===== src/rtl/alu_ctrl_pkg.sv =====
// Shared encodings for the ALU sequencer: commands, FSM states, ALU operation
// codes and the command-to-ALU-control mapping.
package alu_ctrl_pkg;

  typedef enum logic [2:0] {
    CMD_AND = 3'd0,
    CMD_OR  = 3'd1,
    CMD_ADD = 3'd2,
    CMD_SUB = 3'd3,
    CMD_SLT = 3'd4,
    CMD_NOR = 3'd5,
    CMD_MUL = 3'd6,
    CMD_DIV = 3'd7
  } cmd_e;

  typedef enum logic [2:0] {
    ST_IDLE = 3'd0,
    ST_EXEC = 3'd1,
    ST_MUL  = 3'd2,
    ST_DIV  = 3'd3,
    ST_FIN  = 3'd4
  } state_e;

  localparam logic [1:0] OPR_AND     = 2'd0;
  localparam logic [1:0] OPR_OR      = 2'd1;
  localparam logic [1:0] OPR_ADD_SUB = 2'd2;
  localparam logic [1:0] OPR_SLT     = 2'd3;

  typedef struct packed {
    logic       ainv;
    logic       bneg;
    logic [1:0] opr;
  } alu_ctl_t;

  // MUL/DIV never use this mapping directly; they fall back to AND.
  function automatic alu_ctl_t cmd_to_ctl(input cmd_e cmd);
    alu_ctl_t ctl;
    ctl = '{ainv: 1'b0, bneg: 1'b0, opr: OPR_AND};
    case (cmd)
      CMD_OR:  ctl.opr = OPR_OR;
      CMD_ADD: ctl.opr = OPR_ADD_SUB;
      CMD_SUB: begin ctl.bneg = 1'b1; ctl.opr = OPR_ADD_SUB; end
      CMD_SLT: begin ctl.bneg = 1'b1; ctl.opr = OPR_SLT;     end
      CMD_NOR: begin ctl.ainv = 1'b1; ctl.bneg = 1'b1;       end
      default: ;
    endcase
    return ctl;
  endfunction

endpackage


===== src/rtl/alu_4_bit.sv =====
// 4-bit ripple ALU: optional A inversion, B negation (carry-in = BNEG),
// and AND / OR / ADD / SLT result selection.
module alu_4_bit
  import alu_ctrl_pkg::*;
(
  input  logic [3:0] i_a,
  input  logic [3:0] i_b,
  input  logic       i_ainv,
  input  logic       i_bneg,
  input  logic [1:0] i_opr,
  output logic [3:0] o_result,
  output logic       o_overflow,
  output logic       o_cout
);

  logic [3:0] w_a;
  logic [3:0] w_b;
  logic [3:0] w_sum;
  logic [4:0] w_carry;
  logic       w_set;

  assign w_carry[0] = i_bneg;

  generate
    for (genvar gi = 0; gi < 4; gi++) begin : g_bit
      assign w_a[gi]         = i_a[gi] ^ i_ainv;
      assign w_b[gi]         = i_b[gi] ^ i_bneg;
      assign w_sum[gi]       = w_a[gi] ^ w_b[gi] ^ w_carry[gi];
      assign w_carry[gi + 1] = (w_a[gi] & w_b[gi]) | (w_carry[gi] & (w_a[gi] ^ w_b[gi]));
    end
  endgenerate

  assign o_overflow = w_carry[3] ^ w_carry[4];
  assign o_cout     = w_carry[4];
  // Sign of the true difference, corrected for overflow.
  assign w_set      = w_sum[3] ^ o_overflow;

  always_comb begin
    o_result = w_a & w_b;
    case (i_opr)
      OPR_OR:      o_result = w_a | w_b;
      OPR_ADD_SUB: o_result = w_sum;
      OPR_SLT:     o_result = {3'b000, w_set};
      default:     o_result = w_a & w_b;
    endcase
  end

endmodule


===== src/rtl/alu_seq_ctrl.sv =====
// Command sequencer around one alu_4_bit: single-pass logic/arith ops plus
// iterative shift-add multiply and restoring divide.
module alu_seq_ctrl
  import alu_ctrl_pkg::*;
#(
  parameter int ITER = 4
) (
  input  logic       CLK,
  input  logic       RESET,
  input  logic       START,
  input  logic [2:0] CMD,
  input  logic [3:0] OPA,
  input  logic [3:0] OPB,
  output logic       READY,
  output logic       DONE,
  output logic [3:0] RES_LO,
  output logic [3:0] RES_HI,
  output logic       ZERO,
  output logic       OVERFLOW,
  output logic       COUT,
  output logic       DIV0
);

  localparam int CW = $clog2(ITER);

  state_e      r_state;
  state_e      w_state_next;
  cmd_e        r_cmd;
  logic [3:0]  r_opa;
  logic [3:0]  r_opb;
  logic [3:0]  r_hi;
  logic [3:0]  r_lo;
  logic [CW-1:0] r_iter;
  logic [3:0]  r_res_lo;
  logic [3:0]  r_res_hi;
  logic        r_zero;
  logic        r_ovf;
  logic        r_cout;
  logic        r_div0;

  alu_ctl_t    w_ctl;
  logic [3:0]  w_alu_a;
  logic [3:0]  w_alu_b;
  logic [3:0]  w_alu_result;
  logic        w_alu_ovf;
  logic        w_alu_cout;
  logic        w_last;
  logic [3:0]  w_div_t;
  logic        w_div_sub;
  logic [3:0]  w_div_r_next;
  logic [3:0]  w_div_q_next;
  logic [7:0]  w_mul_p_next;

  assign w_last  = (r_iter == CW'(ITER - 1));
  assign w_div_t = {r_hi[2:0], r_lo[3]};

  // ALU operand/control steering; r_hi/r_lo hold P in MUL and R/Q in DIV.
  always_comb begin
    w_alu_a = r_opa;
    w_alu_b = r_opb;
    w_ctl   = cmd_to_ctl(r_cmd);
    case (r_state)
      ST_MUL: begin
        w_alu_a = r_hi;
        w_ctl   = cmd_to_ctl(CMD_ADD);
      end
      ST_DIV: begin
        w_alu_a = w_div_t;
        w_ctl   = cmd_to_ctl(CMD_SUB);
      end
      default: ;
    endcase
  end

  alu_4_bit u_alu (
    .i_a        (w_alu_a),
    .i_b        (w_alu_b),
    .i_ainv     (w_ctl.ainv),
    .i_bneg     (w_ctl.bneg),
    .i_opr      (w_ctl.opr),
    .o_result   (w_alu_result),
    .o_overflow (w_alu_ovf),
    .o_cout     (w_alu_cout)
  );

  assign w_mul_p_next = r_lo[0] ? {w_alu_cout, w_alu_result, r_lo[3:1]}
                                : {1'b0, r_hi, r_lo[3:1]};
  // A set R[3] means the 5-bit partial remainder already exceeds any divisor.
  assign w_div_sub    = r_hi[3] | w_alu_cout;
  assign w_div_r_next = w_div_sub ? w_alu_result : w_div_t;
  assign w_div_q_next = {r_lo[2:0], w_div_sub};

  always_comb begin
    w_state_next = r_state;
    case (r_state)
      ST_IDLE: begin
        if (START) begin
          case (cmd_e'(CMD))
            CMD_MUL: w_state_next = ST_MUL;
            CMD_DIV: w_state_next = (OPB == 4'd0) ? ST_EXEC : ST_DIV;
            default: w_state_next = ST_EXEC;
          endcase
        end
      end
      ST_EXEC: w_state_next = ST_FIN;
      ST_MUL,
      ST_DIV:  if (w_last) w_state_next = ST_FIN;
      ST_FIN:  w_state_next = ST_IDLE;
      default: w_state_next = ST_IDLE;
    endcase
  end

  always_ff @(posedge CLK or posedge RESET) begin
    if (RESET) begin
      r_state  <= ST_IDLE;
      r_cmd    <= CMD_AND;
      r_opa    <= '0;
      r_opb    <= '0;
      r_hi     <= '0;
      r_lo     <= '0;
      r_iter   <= '0;
      r_res_lo <= '0;
      r_res_hi <= '0;
      r_zero   <= 1'b0;
      r_ovf    <= 1'b0;
      r_cout   <= 1'b0;
      r_div0   <= 1'b0;
    end else begin
      r_state <= w_state_next;
      case (r_state)
        ST_IDLE: begin
          if (START) begin
            r_cmd  <= cmd_e'(CMD);
            r_opa  <= OPA;
            r_opb  <= OPB;
            r_hi   <= '0;
            r_lo   <= OPA;
            r_iter <= '0;
          end
        end
        ST_EXEC: begin
          // DIV only reaches EXEC with a zero divisor.
          if (r_cmd == CMD_DIV) begin
            r_res_lo <= 4'hF;
            r_res_hi <= r_opa;
            r_zero   <= 1'b0;
            r_ovf    <= 1'b0;
            r_cout   <= 1'b0;
            r_div0   <= 1'b1;
          end else begin
            r_res_lo <= w_alu_result;
            r_res_hi <= 4'd0;
            r_zero   <= (w_alu_result == 4'd0);
            r_ovf    <= w_alu_ovf;
            r_cout   <= w_alu_cout;
            r_div0   <= 1'b0;
          end
        end
        ST_MUL: begin
          {r_hi, r_lo} <= w_mul_p_next;
          r_iter       <= r_iter + 1'b1;
          if (w_last) begin
            r_res_hi <= w_mul_p_next[7:4];
            r_res_lo <= w_mul_p_next[3:0];
            r_zero   <= (w_mul_p_next == 8'd0);
            r_ovf    <= 1'b0;
            r_cout   <= 1'b0;
            r_div0   <= 1'b0;
          end
        end
        ST_DIV: begin
          r_hi   <= w_div_r_next;
          r_lo   <= w_div_q_next;
          r_iter <= r_iter + 1'b1;
          if (w_last) begin
            r_res_hi <= w_div_r_next;
            r_res_lo <= w_div_q_next;
            r_zero   <= (w_div_q_next == 4'd0);
            r_ovf    <= 1'b0;
            r_cout   <= 1'b0;
            r_div0   <= 1'b0;
          end
        end
        default: ;
      endcase
    end
  end

  assign READY    = (r_state == ST_IDLE);
  assign DONE     = (r_state == ST_FIN);
  assign RES_LO   = r_res_lo;
  assign RES_HI   = r_res_hi;
  assign ZERO     = r_zero;
  assign OVERFLOW = r_ovf;
  assign COUT     = r_cout;
  assign DIV0     = r_div0;

endmodule

===== config.mk =====
export PLATFORM = asap7
export DESIGN_NAME = alu_seq_ctrl
export DESIGN_NICKNAME = d
export VERILOG_FILES = /design/src/rtl/alu_ctrl_pkg.sv /design/src/rtl/alu_4_bit.sv /design/src/rtl/alu_seq_ctrl.sv
export SDC_FILE = /design/constraint.sdc
export NUM_CORES = 1
export LEC_CHECK = 0
export BUFFER_PORTS_ARGS = -buffer_cell BUFx2_ASAP7_75t_R
export CELL_PAD_IN_SITES_DETAIL_PLACEMENT = 1
export CELL_PAD_IN_SITES_GLOBAL_PLACEMENT = 1
export CORE_UTILIZATION = 48
export CORNER = BC
export DETAILED_ROUTE_END_ITERATION = 8
export PLACE_DENSITY_LB_ADDON = 0.12
export SYNTH_ARGS = -nofsm -noshare
export SYNTH_HDL_FRONTEND = slang
export SYNTH_SLANG_ARGS = --single-unit

===== constraint.sdc =====
# times in ps, capacitances in fF
create_clock -name CLK -period 550 [get_ports CLK]
set_clock_uncertainty 15 [all_clocks]
set_input_delay 27.5 -clock CLK [delete_from_list [all_inputs] [get_ports CLK]]
set_output_delay 27.5 -clock CLK [all_outputs]
set_load 1 [all_outputs]

# == Word level (Yosys, flattened, before mapping) ==
# Index checks and enable logic that the tools add are counted.
# totals
register_bits,36
input_bits,14
elab_cells,123
# classes
n_addsub,1
eq_ne,20
n_mux,38
n_bitwise,33
n_reduce_logical,18
# op_table
operator,n
one-hot mux 4 bit (3 select lines),5
two-way mux 4 bit,9
equality test 3 bit (second input constant),6
XOR 1 bit,18
one-hot mux 4 bit (2 select lines),2
equality test 3 x 2 -> 1 bit (second input constant),4
logical NOT 4 bit,3
AND reduction 2 bit,5
two-way mux 1 bit,9
one-hot mux 3 bit (3 select lines),1
AND 1 bit,8
logical NOT 8 bit,1
two-way mux 8 bit,1
one-hot mux 2 bit (2 select lines),2
equality test 2 bit (second input constant),3
equality test 3 x 1 -> 1 bit (second input constant),2
two-way mux 3 bit,2
inequality test 2 bit (second input constant),3
one-hot mux 1 bit (2 select lines),3
one-hot mux 2 bit (3 select lines),1
nonzero test 3 bit,2
OR 1 bit,5
AND 4 bit,1
two-way mux 2 bit,2
other kinds (10),12

# == Depth between registers and ports, before layout ==
# Gate-level depths: netlist of the first run.
# depth
ltp_word,21
mapped_depth,17
depth_no_buf,15

# == By module ==
# Synthesis of the first run repeated with hierarchy kept, for this count alone.
# hier_totals
cells_unflattened,275
hier_area_um2,36.333
# modules_own_cells
module,n_inst,cells_per_inst,area_each_um2
alu_seq_ctrl,1,234,31.639
alu_4_bit,1,41,4.695

# == Worst setup path after synthesis of the first run ==
# Ideal clock, no wire load.
# synth_timing
path_type,flip-flop to flip-flop
startpoint,register r_state[2]
endpoint,"register r_zero, in the netlist ZERO"
setup_time_ps,14.8
arrival_ps,423.1
t_required_ps,520.2
slack_ps,97.1
path_stages_with_launch,17
n_path_buf,2
synth_period_minus_slack_ps,452.9
path_cell_list,DFFASRHQNx1 > BUFx3 > AND2x2 > BUFx2 > OA211x2 > AO21x1 > XNOR2x2 > FAx1 > FAx1 > FAx1 > INVx1 > AND2x2 > AO21x1 > OA22x2 > OR5x1 > AOI21x1 > OA211x2
# synth_via
elab_chain_cells,19
word_cells_on_any_way,54
cone_classes,eq/ne: 8; mux: 8; bitwise: 33; reduce/logical: 5
# synth_rtl
item,line,rtl
start: declaration,alu_seq_ctrl.sv:26,state_e r_state;
start signal: assignment,alu_seq_ctrl.sv:129,r_state <= w_state_next;
equality test 3 x 2 -> 1 bit,"alu_seq_ctrl.sv:62, alu_seq_ctrl.sv:130",
one-hot mux 4 bit (2 select lines),alu_seq_ctrl.sv:62,case (r_state)
"XOR 1 bit, on equally long branches","alu_4_bit.sv:26, alu_4_bit.sv:27",
XOR 1 bit,"alu_4_bit.sv:28, alu_4_bit.sv:29",
AND 1 bit,alu_4_bit.sv:29,assign w_carry[gi + 1] = (w_a[gi] & w_b[gi]) | (w_carry[gi] & (w_a[gi] ^ w_b[gi]));
OR 1 bit,alu_4_bit.sv:29,
AND 1 bit,alu_4_bit.sv:29,
OR 1 bit,alu_4_bit.sv:29,
[... 3 more ...],--,
OR 1 bit,alu_4_bit.sv:29,
XOR 1 bit,alu_4_bit.sv:33,assign o_overflow = w_carry[3] ^ w_carry[4];
XOR 1 bit,alu_4_bit.sv:36,assign w_set = w_sum[3] ^ o_overflow;
one-hot mux 4 bit (3 select lines),alu_4_bit.sv:40,case (i_opr)
two-way mux 8 bit,alu_seq_ctrl.sv:86,"assign w_mul_p_next = r_lo[0] ? {w_alu_cout, w_alu_result, r_lo[3:1]}"
logical NOT 8 bit,alu_seq_ctrl.sv:165,r_zero <= (w_mul_p_next == 8'd0);
two-way mux 1 bit,alu_seq_ctrl.sv:162,if (w_last) begin
one-hot mux 1 bit (3 select lines),alu_seq_ctrl.sv:130,case (r_state)
end signal: assignment,alu_seq_ctrl.sv:153,r_zero <= (w_alu_result == 4'd0);
end signal: assignment,alu_seq_ctrl.sv:165,
end signal: assignment,alu_seq_ctrl.sv:178,r_zero <= (w_div_q_next == 4'd0);
end: declaration,alu_seq_ctrl.sv:36,logic r_zero;
# Several ways; a longest one is shown, not always the timed one. The select of a mux whose other input is x is not followed.
# A chain may end at the register's enable or synchronous reset.

# == Worst setup path after layout of the first run ==
# layout_timing
startpoint,register r_state[1]
endpoint,"register r_zero, in the netlist ZERO"
# Same word-level chain as after synthesis.

==> qor_table.md, run 1 <==
| Quantity | Value | Unit |
| --- | --- | --- |
| Outcome | completed | - |
| Final hold violation count | 0 | - |
| Data arrival at the endpoint of the critical path | 503 | ps |
| Critical path startpoint category | flip-flop | - |
| Cells along the critical path | INVx6, AND2x2, OA211x2, AO21x1, XNOR2x2, FAx1, FAx1, FAx1, INVx1, AND2x2, AO21x1, OA22x2, OR5x1, AOI21x1, OA211x2 | - |
| Leading cell types in the layout, fill and taps excluded | 48 x BUFx2_ASAP7_75t_R, 42 x INVx1_ASAP7_75t_R, 36 x DFFASRHQNx1_ASAP7_75t_R, 36 x TIEHIx1_ASAP7_75t_R, 29 x OA21x2_ASAP7_75t_R | - |
| Yosys reg bits | 36 | - |
| Crit path capture type | flip-flop | - |
| GRT M4 Usage | 0.0246 | - |
| Clock tree from TritonCTS | done | - |
| Leading cell type in the layout, fill and taps excluded | BUFx2_ASAP7_75t_R | - |
| Final Max Slew Viols | 0 | - |
| Number of I/O port buffers | 27 | - |
| Required time of the worst setup path | 564 | ps |
| Leading cell types by total area after synthesis | DFFASRHQNx1_ASAP7_75t_R 34%, OA21x2_ASAP7_75t_R 7.4%, AO21x1_ASAP7_75t_R 5.5%, INVx1_ASAP7_75t_R 4.6%, NAND2x1_ASAP7_75t_R 3.7% | - |
| Register area | 13.6 | sq um |
| Io pins | 28 | - |
| Initial cell density of the core | 0.493 | - |
| Clock slew seen by the registers of the worst setup and hold paths | 28 | ps |
| Sinks on the clock net | 36 | - |
| Post-synth top area cell | DFFASRHQNx1_ASAP7_75t_R | - |
| Starting DRT DRC Count | 86 | - |
| Buffer levels on the longest clock path | 2 | - |
| M2 Track Usage GR | 0.219 | - |
| Total number of yosys warnings | 1 | - |
| Worst-path fanout max | 19 | - |
| Top_reg_cell synth | DFFASRHQNx1_ASAP7_75t_R | - |
| F_max | 2.05 | GHz |
| WL final | 955 | microns |
| Total congestion overflow after global routing | 0 | - |
| Number of global-route vias before repair | 2887 | - |
| Unrepaired setup endpoints after global routing | false | - |
| Count of standard-cell rows | 33 | - |
| Synth async-reset ratio | 1.00 | - |
| Wire length of the first global-routing pass | 1500 | microns |
| Count of unresolved DRC violations after routing | 0 | - |
| Setup CP Type | flip-flop to flip-flop | - |
| Transition time at the pin with the least slew margin | 223 | ps |
| Routed vias/inst | 7.10 | - |
| Portion of the clock cycle consumed by the worst path in the final layout | 0.889 | - |
| Router iterations before antenna repair | 4 | - |
| Area occupied by multi-input gates | 22.5 | sq um |
| Post-synthesis to final-layout area growth | 14.8 | % |
| M3 Resource Use GR | 0.203 | - |
| Root Driver | BUFx2_ASAP7_75t_R | - |
| CP most frequent cell | FAx1_ASAP7_75t_R | - |
| Post-Route Setup TNS | 0 | ps |
| Final layout net count | 389 | - |
| Mapped cell area | 39.8 | sq um |
| Global-route layer with the greatest usage | M2 | - |
| Y dimension of the die | 11.1 | microns |
| Class of the tightest hold or removal check | input pin to flip-flop | - |
| Final weighted congestion of routability-driven global placement | 0.637 | - |
| Max-cap viol count | 0 | - |
| Clock H-tree levels | 2 | - |
| Largest net degree at the start of global routing | 37 | - |
| Number of setup buffers added after CTS | 0 | - |
| Hold Slack | 6.93 | ps |
| Number of endpoints failing setup at the final stage | 0 | - |
| WL per Instance | 2.18 | microns |
| Share of post-route cells with drive strength above 1 | 0.360 | - |
| Horizontal extent of the die | 11.1 | microns |
| Portion of the post-synthesis area used by sequential elements | 0.343 | - |
| Unique masters post-synth | 42 | - |
| Longest individual stage delay on the worst path | 72 | ps |
| Antenna Nets Post-Route | 0 | - |
| Overall track demand over capacity in global routing | 0.0975 | - |
| Post-synthesis cell count | 303 | - |
| Post-synth top area share | 0.343 | - |
| DP HPWL | 712 | microns |
| Syn Area/Cell | 0.131 | sq um |
| Area inside the core boundary | 80.8 | sq um |
| Tmin final | 489 | ps |
| Floorplan die area | 123 | sq um |
| Fill cell count | 614 | - |
| Inserted Diodes | 0 | - |
| Via Count | 3110 | - |
| Clock latency on the worst-skew pair | 41 | ps |
| Slowest cell on crit path | DFFASRHQNx1_ASAP7_75t_R | - |
| Relative max-transition margin | 0.303 | - |
| Clock buffers created by TritonCTS | 5 | - |
[metal layers]
metal / wire length (microns) / up-vias
M7: 0 / -
M6: 0 / 0
M5: 27 / 0
M4: 101 / 27
M3: 481 / 213
M2: 344 / 1732
M1: - / 1138
[flip-flops by register name (all words and copies together) (netlist names)]
register / flops
OVERFLOW: 1
r_hi: 4
r_iter: 2
r_opa: 4
DIV0: 1
r_state: 3
r_lo: 4
RES_HI: 4
ZERO: 1
COUT: 1
r_cmd: 3
r_opb: 4
RES_LO: 4
[layout make-up]
cell class	instances	area share
tap	66	0.0421
sequential	36	0.298
multi-input combinational	205	0.492
tie	36	0.0344
clock buffer	7	0.0182
timing repair buffer	43	0.0686
inverter	44	0.0440
clock inverter	1	0.00223
[timing repair]
item,in CTS,in global routing
resized for setup,0,0
hold endpoints to repair,14,0
hold buffers,16,0
[logic make-up (layout without fill, tap and decap cells)]
| group | after synthesis | in the layout | share of synthesized area |
|---|---|---|---|
| buffers and inverters | 61 | 95 | 0.0915 |
| other | 1 | 36 | 0.00110 |
| and+or+nand+nor | 88 | 88 | 0.203 |
| adders and majority gates | 4 | 4 | 0.0205 |
| AOI/OAI and AO/OA | 104 | 104 | 0.305 |
| DFF | 36 | 36 | 0.343 |
| xor gates and xnor gates | 9 | 9 | 0.0370 |
[through the flow]
stage	setup WS, ps	instance area [sq um]	util	instances
after floorplan	97.1	41.4	-	338
after global placement	80.0	43.6	0.540	414
after detailed placement	69.7	43.6	0.540	414
after CTS	64.1	45.7	0.566	438
after global routing	47.3	45.7	0.566	438
final	61.1	45.7	0.566	438
[synth_stat cells, types with 6 or more instances]
master	number
AND2x2_ASAP7_75t_R	13
AND3x1_ASAP7_75t_R	15
AO21x1_ASAP7_75t_R	25
AO32x1_ASAP7_75t_R	6
BUFx2_ASAP7_75t_R	10
DFFASRHQNx1_ASAP7_75t_R	36
INVx1_ASAP7_75t_R	42
NAND2x1_ASAP7_75t_R	17
NOR2x1_ASAP7_75t_R	14
OA211x2_ASAP7_75t_R	9
OA21x2_ASAP7_75t_R	29
OAI21x1_ASAP7_75t_R	7
OR2x2_ASAP7_75t_R	9
OR3x1_ASAP7_75t_R	8
[worst max-delay path, delay by kind of cell (launching register included)]
kind	cells	cell delay, ps
buffers and inverters	2	21
and+or+nand+nor	3	86
AOI/OAI and AO/OA	6	125
adders and majority gates	3	130
xor gates and xnor gates	1	23
DFF	1	72
[worst paths after layout]
path / start / end / slack, ps / cells after the start
max in group asynchronous: RESET / OVERFLOW / 459 / 2
max reg2reg: r_state[1] / ZERO / 61 / 15
min reg2reg: RES_HI[3] / RES_HI[3] / 25 / 1
min: OPB[2] / r_opb[2] / 7 / 4
max: r_state[1] / ZERO / 61 / 15
min in group asynchronous: RESET / r_iter[0] / 25 / 2
Power of run 1 is not shown: default switching activity piles up to over one toggle a cycle in this logic, so the estimate is an artifact.
==> run 2: changes to the inputs <==
==> constraint.sdc (replaced) <==
# times in ps, capacitances in fF
create_clock -name CLK -period 550 [get_ports CLK]
set_clock_uncertainty 15 [all_clocks]
set_input_delay 0 -clock CLK [delete_from_list [all_inputs] [get_ports CLK]]
set_output_delay 0 -clock CLK [all_outputs]
set_load 1 [all_outputs]
==> run 2 against run 1 <==
The flow now finishes with violations (hold timing); worst hold slack worse by 8.5 ps; register-to-register slack about the same; via count up 3.4%; critical path depth unchanged; sequential share of layout area down 1.1 points; final area up 3.8%; worst setup slack better by 0.50 ps; global-route usage up 0.84 points; critical path type unchanged; critical endpoint unchanged; highest routed layer unchanged.
==> qor_table.md, run 2 (synthesized netlist as in run 1, its figures left out) <==
| Quantity | Value | Unit | vs previous |
| --- | --- | --- | --- |
| Leading cell types in the layout, fill and taps excluded | 72 x BUFx2_ASAP7_75t_R, 42 x INVx1_ASAP7_75t_R, 36 x DFFASRHQNx1_ASAP7_75t_R, 36 x TIEHIx1_ASAP7_75t_R, 29 x OA21x2_ASAP7_75t_R | - |  |
| Count of unresolved DRC violations after routing | 0 | - | unchanged |
| Inserted Diodes | 0 | - | unchanged |
| Final layout net count | 413 | - | +6.2% |
| Length in cells of the worst reg-to-reg path | 15 | - | unchanged |
| WL final | 1040 | microns | +8.4% |
| F_max | 2.05 | GHz | +0.10% |
| Required time of the worst setup path | 563 | ps | about the same |
| Violations in the final reports | hold timing | - |  |
| Clock tree from TritonCTS | done | - |  |
| Root Driver | BUFx2_ASAP7_75t_R | - |  |
| Clock buffers created by TritonCTS | 5 | - | unchanged |
| Leading cell type in the layout, fill and taps excluded | BUFx2_ASAP7_75t_R | - |  |
| Data arrival at the endpoint of the critical path | 502 | ps | about the same |
| Critical R2R Launch | r_state[1] | - |  |
| Floorplan die area | 123 | sq um | unchanged |
| Endpoint of the worst-slack reg-to-reg timing path | ZERO | - |  |
| Overall track demand over capacity in global routing | 0.106 | - | +0.00843 |
| Final Max Slew Viols | 0 | - | unchanged |
| Router iterations before antenna repair | 4 | - | unchanged |
| Area inside the core boundary | 80.8 | sq um | unchanged |
| Largest net degree at the start of global routing | 37 | - | unchanged |
| Number of endpoints failing setup at the final stage | 0 | - | unchanged |
| Number of I/O port buffers | 27 | - | unchanged |
| Final weighted congestion of routability-driven global placement | 0.637 | - | unchanged |
| Clock latency on the worst-skew pair | 41 | ps | about the same |
| Count of standard-cell rows | 33 | - | unchanged |
| Via Count | 3217 | - | +3.4% |
| Relative max-transition margin | 0.294 | - | -0.00976 |
| Initial cell density of the core | 0.493 | - | unchanged |
| Io pins | 28 | - | unchanged |
| DRT M2 WL | 359 | microns | +4.4% |
| Horizontal extent of the die | 11.1 | microns | unchanged |
| Crit path capture type | flip-flop | - |  |
| Post-Route Setup TNS | 0 | ps | unchanged |
| DP HPWL | 712 | microns | unchanged |
| Clock H-tree levels | 2 | - | unchanged |
| Transition time at the pin with the least slew margin | 226 | ps | +3.12 ps |
| Starting DRT DRC Count | 103 | - | +20% |
| Number of global-route vias before repair | 3073 | - | +6.4% |
| Critical path startpoint category | flip-flop | - |  |
| Class of the tightest hold or removal check | input pin to async pin | - |  |
| Post-synthesis to final-layout area growth | 19.2 | % |  |
| M4 WL post-DR | 105 | microns | +4.0% |
| Total congestion overflow after global routing | 0 | - | unchanged |
| WL per Instance | 2.24 | microns | +2.7% |
| Reg2reg setup slack | 62 | ps | about the same |
| Outcome | finished with violations | - |  |
| Sinks on the clock net | 36 | - | unchanged |
| Antenna Nets Post-Route | 0 | - | unchanged |
| Unrepaired setup endpoints after global routing | false | - |  |
| Final hold violation count | 7 | - | +7 |
| Clock slew seen by the registers of the worst setup and hold paths | 29 | ps | about the same |
| Wire length of the first global-routing pass | 1610 | microns | +7.7% |
| Max-cap viol count | 0 | - | unchanged |
| M3 Routed Length | 535 | microns | +11% |
| Cts repair resizes | 0 | - | unchanged |
| Tmin final | 488 | ps | -0.504 ps |
| Y dimension of the die | 11.1 | microns | unchanged |
| Buffer levels on the longest clock path | 2 | - | unchanged |
| Share of post-route cells with drive strength above 1 | 0.399 | - | +0.0388 |
| Setup CP Type | flip-flop to flip-flop | - |  |
| Portion of the clock cycle consumed by the worst path in the final layout | 0.888 | - | -0.000916 |
| Worst-path fanout max | 19 | - | unchanged |
| Routed vias/inst | 6.96 | - | -1.9% |
| Hold Slack | -1.59 | ps | -8.52 ps |
## run 2: changes by cell type in the layout (fill, tap and decap cells not counted)
cell	before	now
BUFx2_ASAP7_75t_R	48	72
## run 2: area by class of cell
class / instances / area [sq um]
Fill cell: 626 / 33.4
Multi-Input combinational cell: 205 / 22.5
Sequential cell: 36 / 13.6
Timing Repair Buffer: 67 / 4.88
Inverter: 44 / 2.01
Tap cell: 66 / 1.92
Tie cell: 36 / 1.57
Clock buffer: 7 / 0.831
Clock inverter: 1 / 0.102
## run 2: how the worst max path moves through the flow
stage,start,cells past startpoint,endpoint
final,r_state[1],15,ZERO
after CTS,r_state[1],15,ZERO
after global routing,r_state[1],15,ZERO
after detailed placement,r_state[1],15,ZERO
after global placement,r_state[1],15,ZERO
after floorplan,r_state[2],16,ZERO
## run 2: worst max-delay path, stage by stage (launching register included)
cell and delay [ps]:
DFFASRHQNx1_ASAP7_75t_R 72, INVx6_ASAP7_75t_R 13, AND2x2_ASAP7_75t_R 37, OA211x2_ASAP7_75t_R 38, AO21x1_ASAP7_75t_R 17, XNOR2x2_ASAP7_75t_R 23, FAx1_ASAP7_75t_R 18, FAx1_ASAP7_75t_R 42
FAx1_ASAP7_75t_R 70, INVx1_ASAP7_75t_R 9, AND2x2_ASAP7_75t_R 17, AO21x1_ASAP7_75t_R 15, OA22x2_ASAP7_75t_R 25, OR5x1_ASAP7_75t_R 32, AOI21x1_ASAP7_75t_R 9, OA211x2_ASAP7_75t_R 20
## run 2: metrics by stage
stage,area [sq um],util,setup WS [ps],cells,hold slack [ps]
6_report,47.5,0.587,61.6,462,-1.59
5_1_grt,47.5,0.587,47.2,462,0.842
4_1_cts,47.5,0.587,64.1,462,0.327
3_5_place_dp,43.6,0.540,69.7,414,2.69
3_3_place_gp,43.6,0.540,80.0,414,2.53
2_1_floorplan,41.4,-,97.1,338,-10.1
## run 2: repair_timing
action,4_1_cts,5_1_grt
setup buffers,0,0
hold endpoints to repair,17,0
hold buffers,40,0
## run 2: metal layers
metal | track usage | part of all wire | up-vias
M5 | 0.0300 | 0.034 | 0
M6 | 0 | 0 | 0
M3 | 0.229 | 0.52 | 200
M2 | 0.230 | 0.35 | 1799
M4 | 0.0230 | 0.10 | 33
M7 | 0 | 0 | -
M1 | - | - | 1185
Power of run 2 is left out for the same reason.
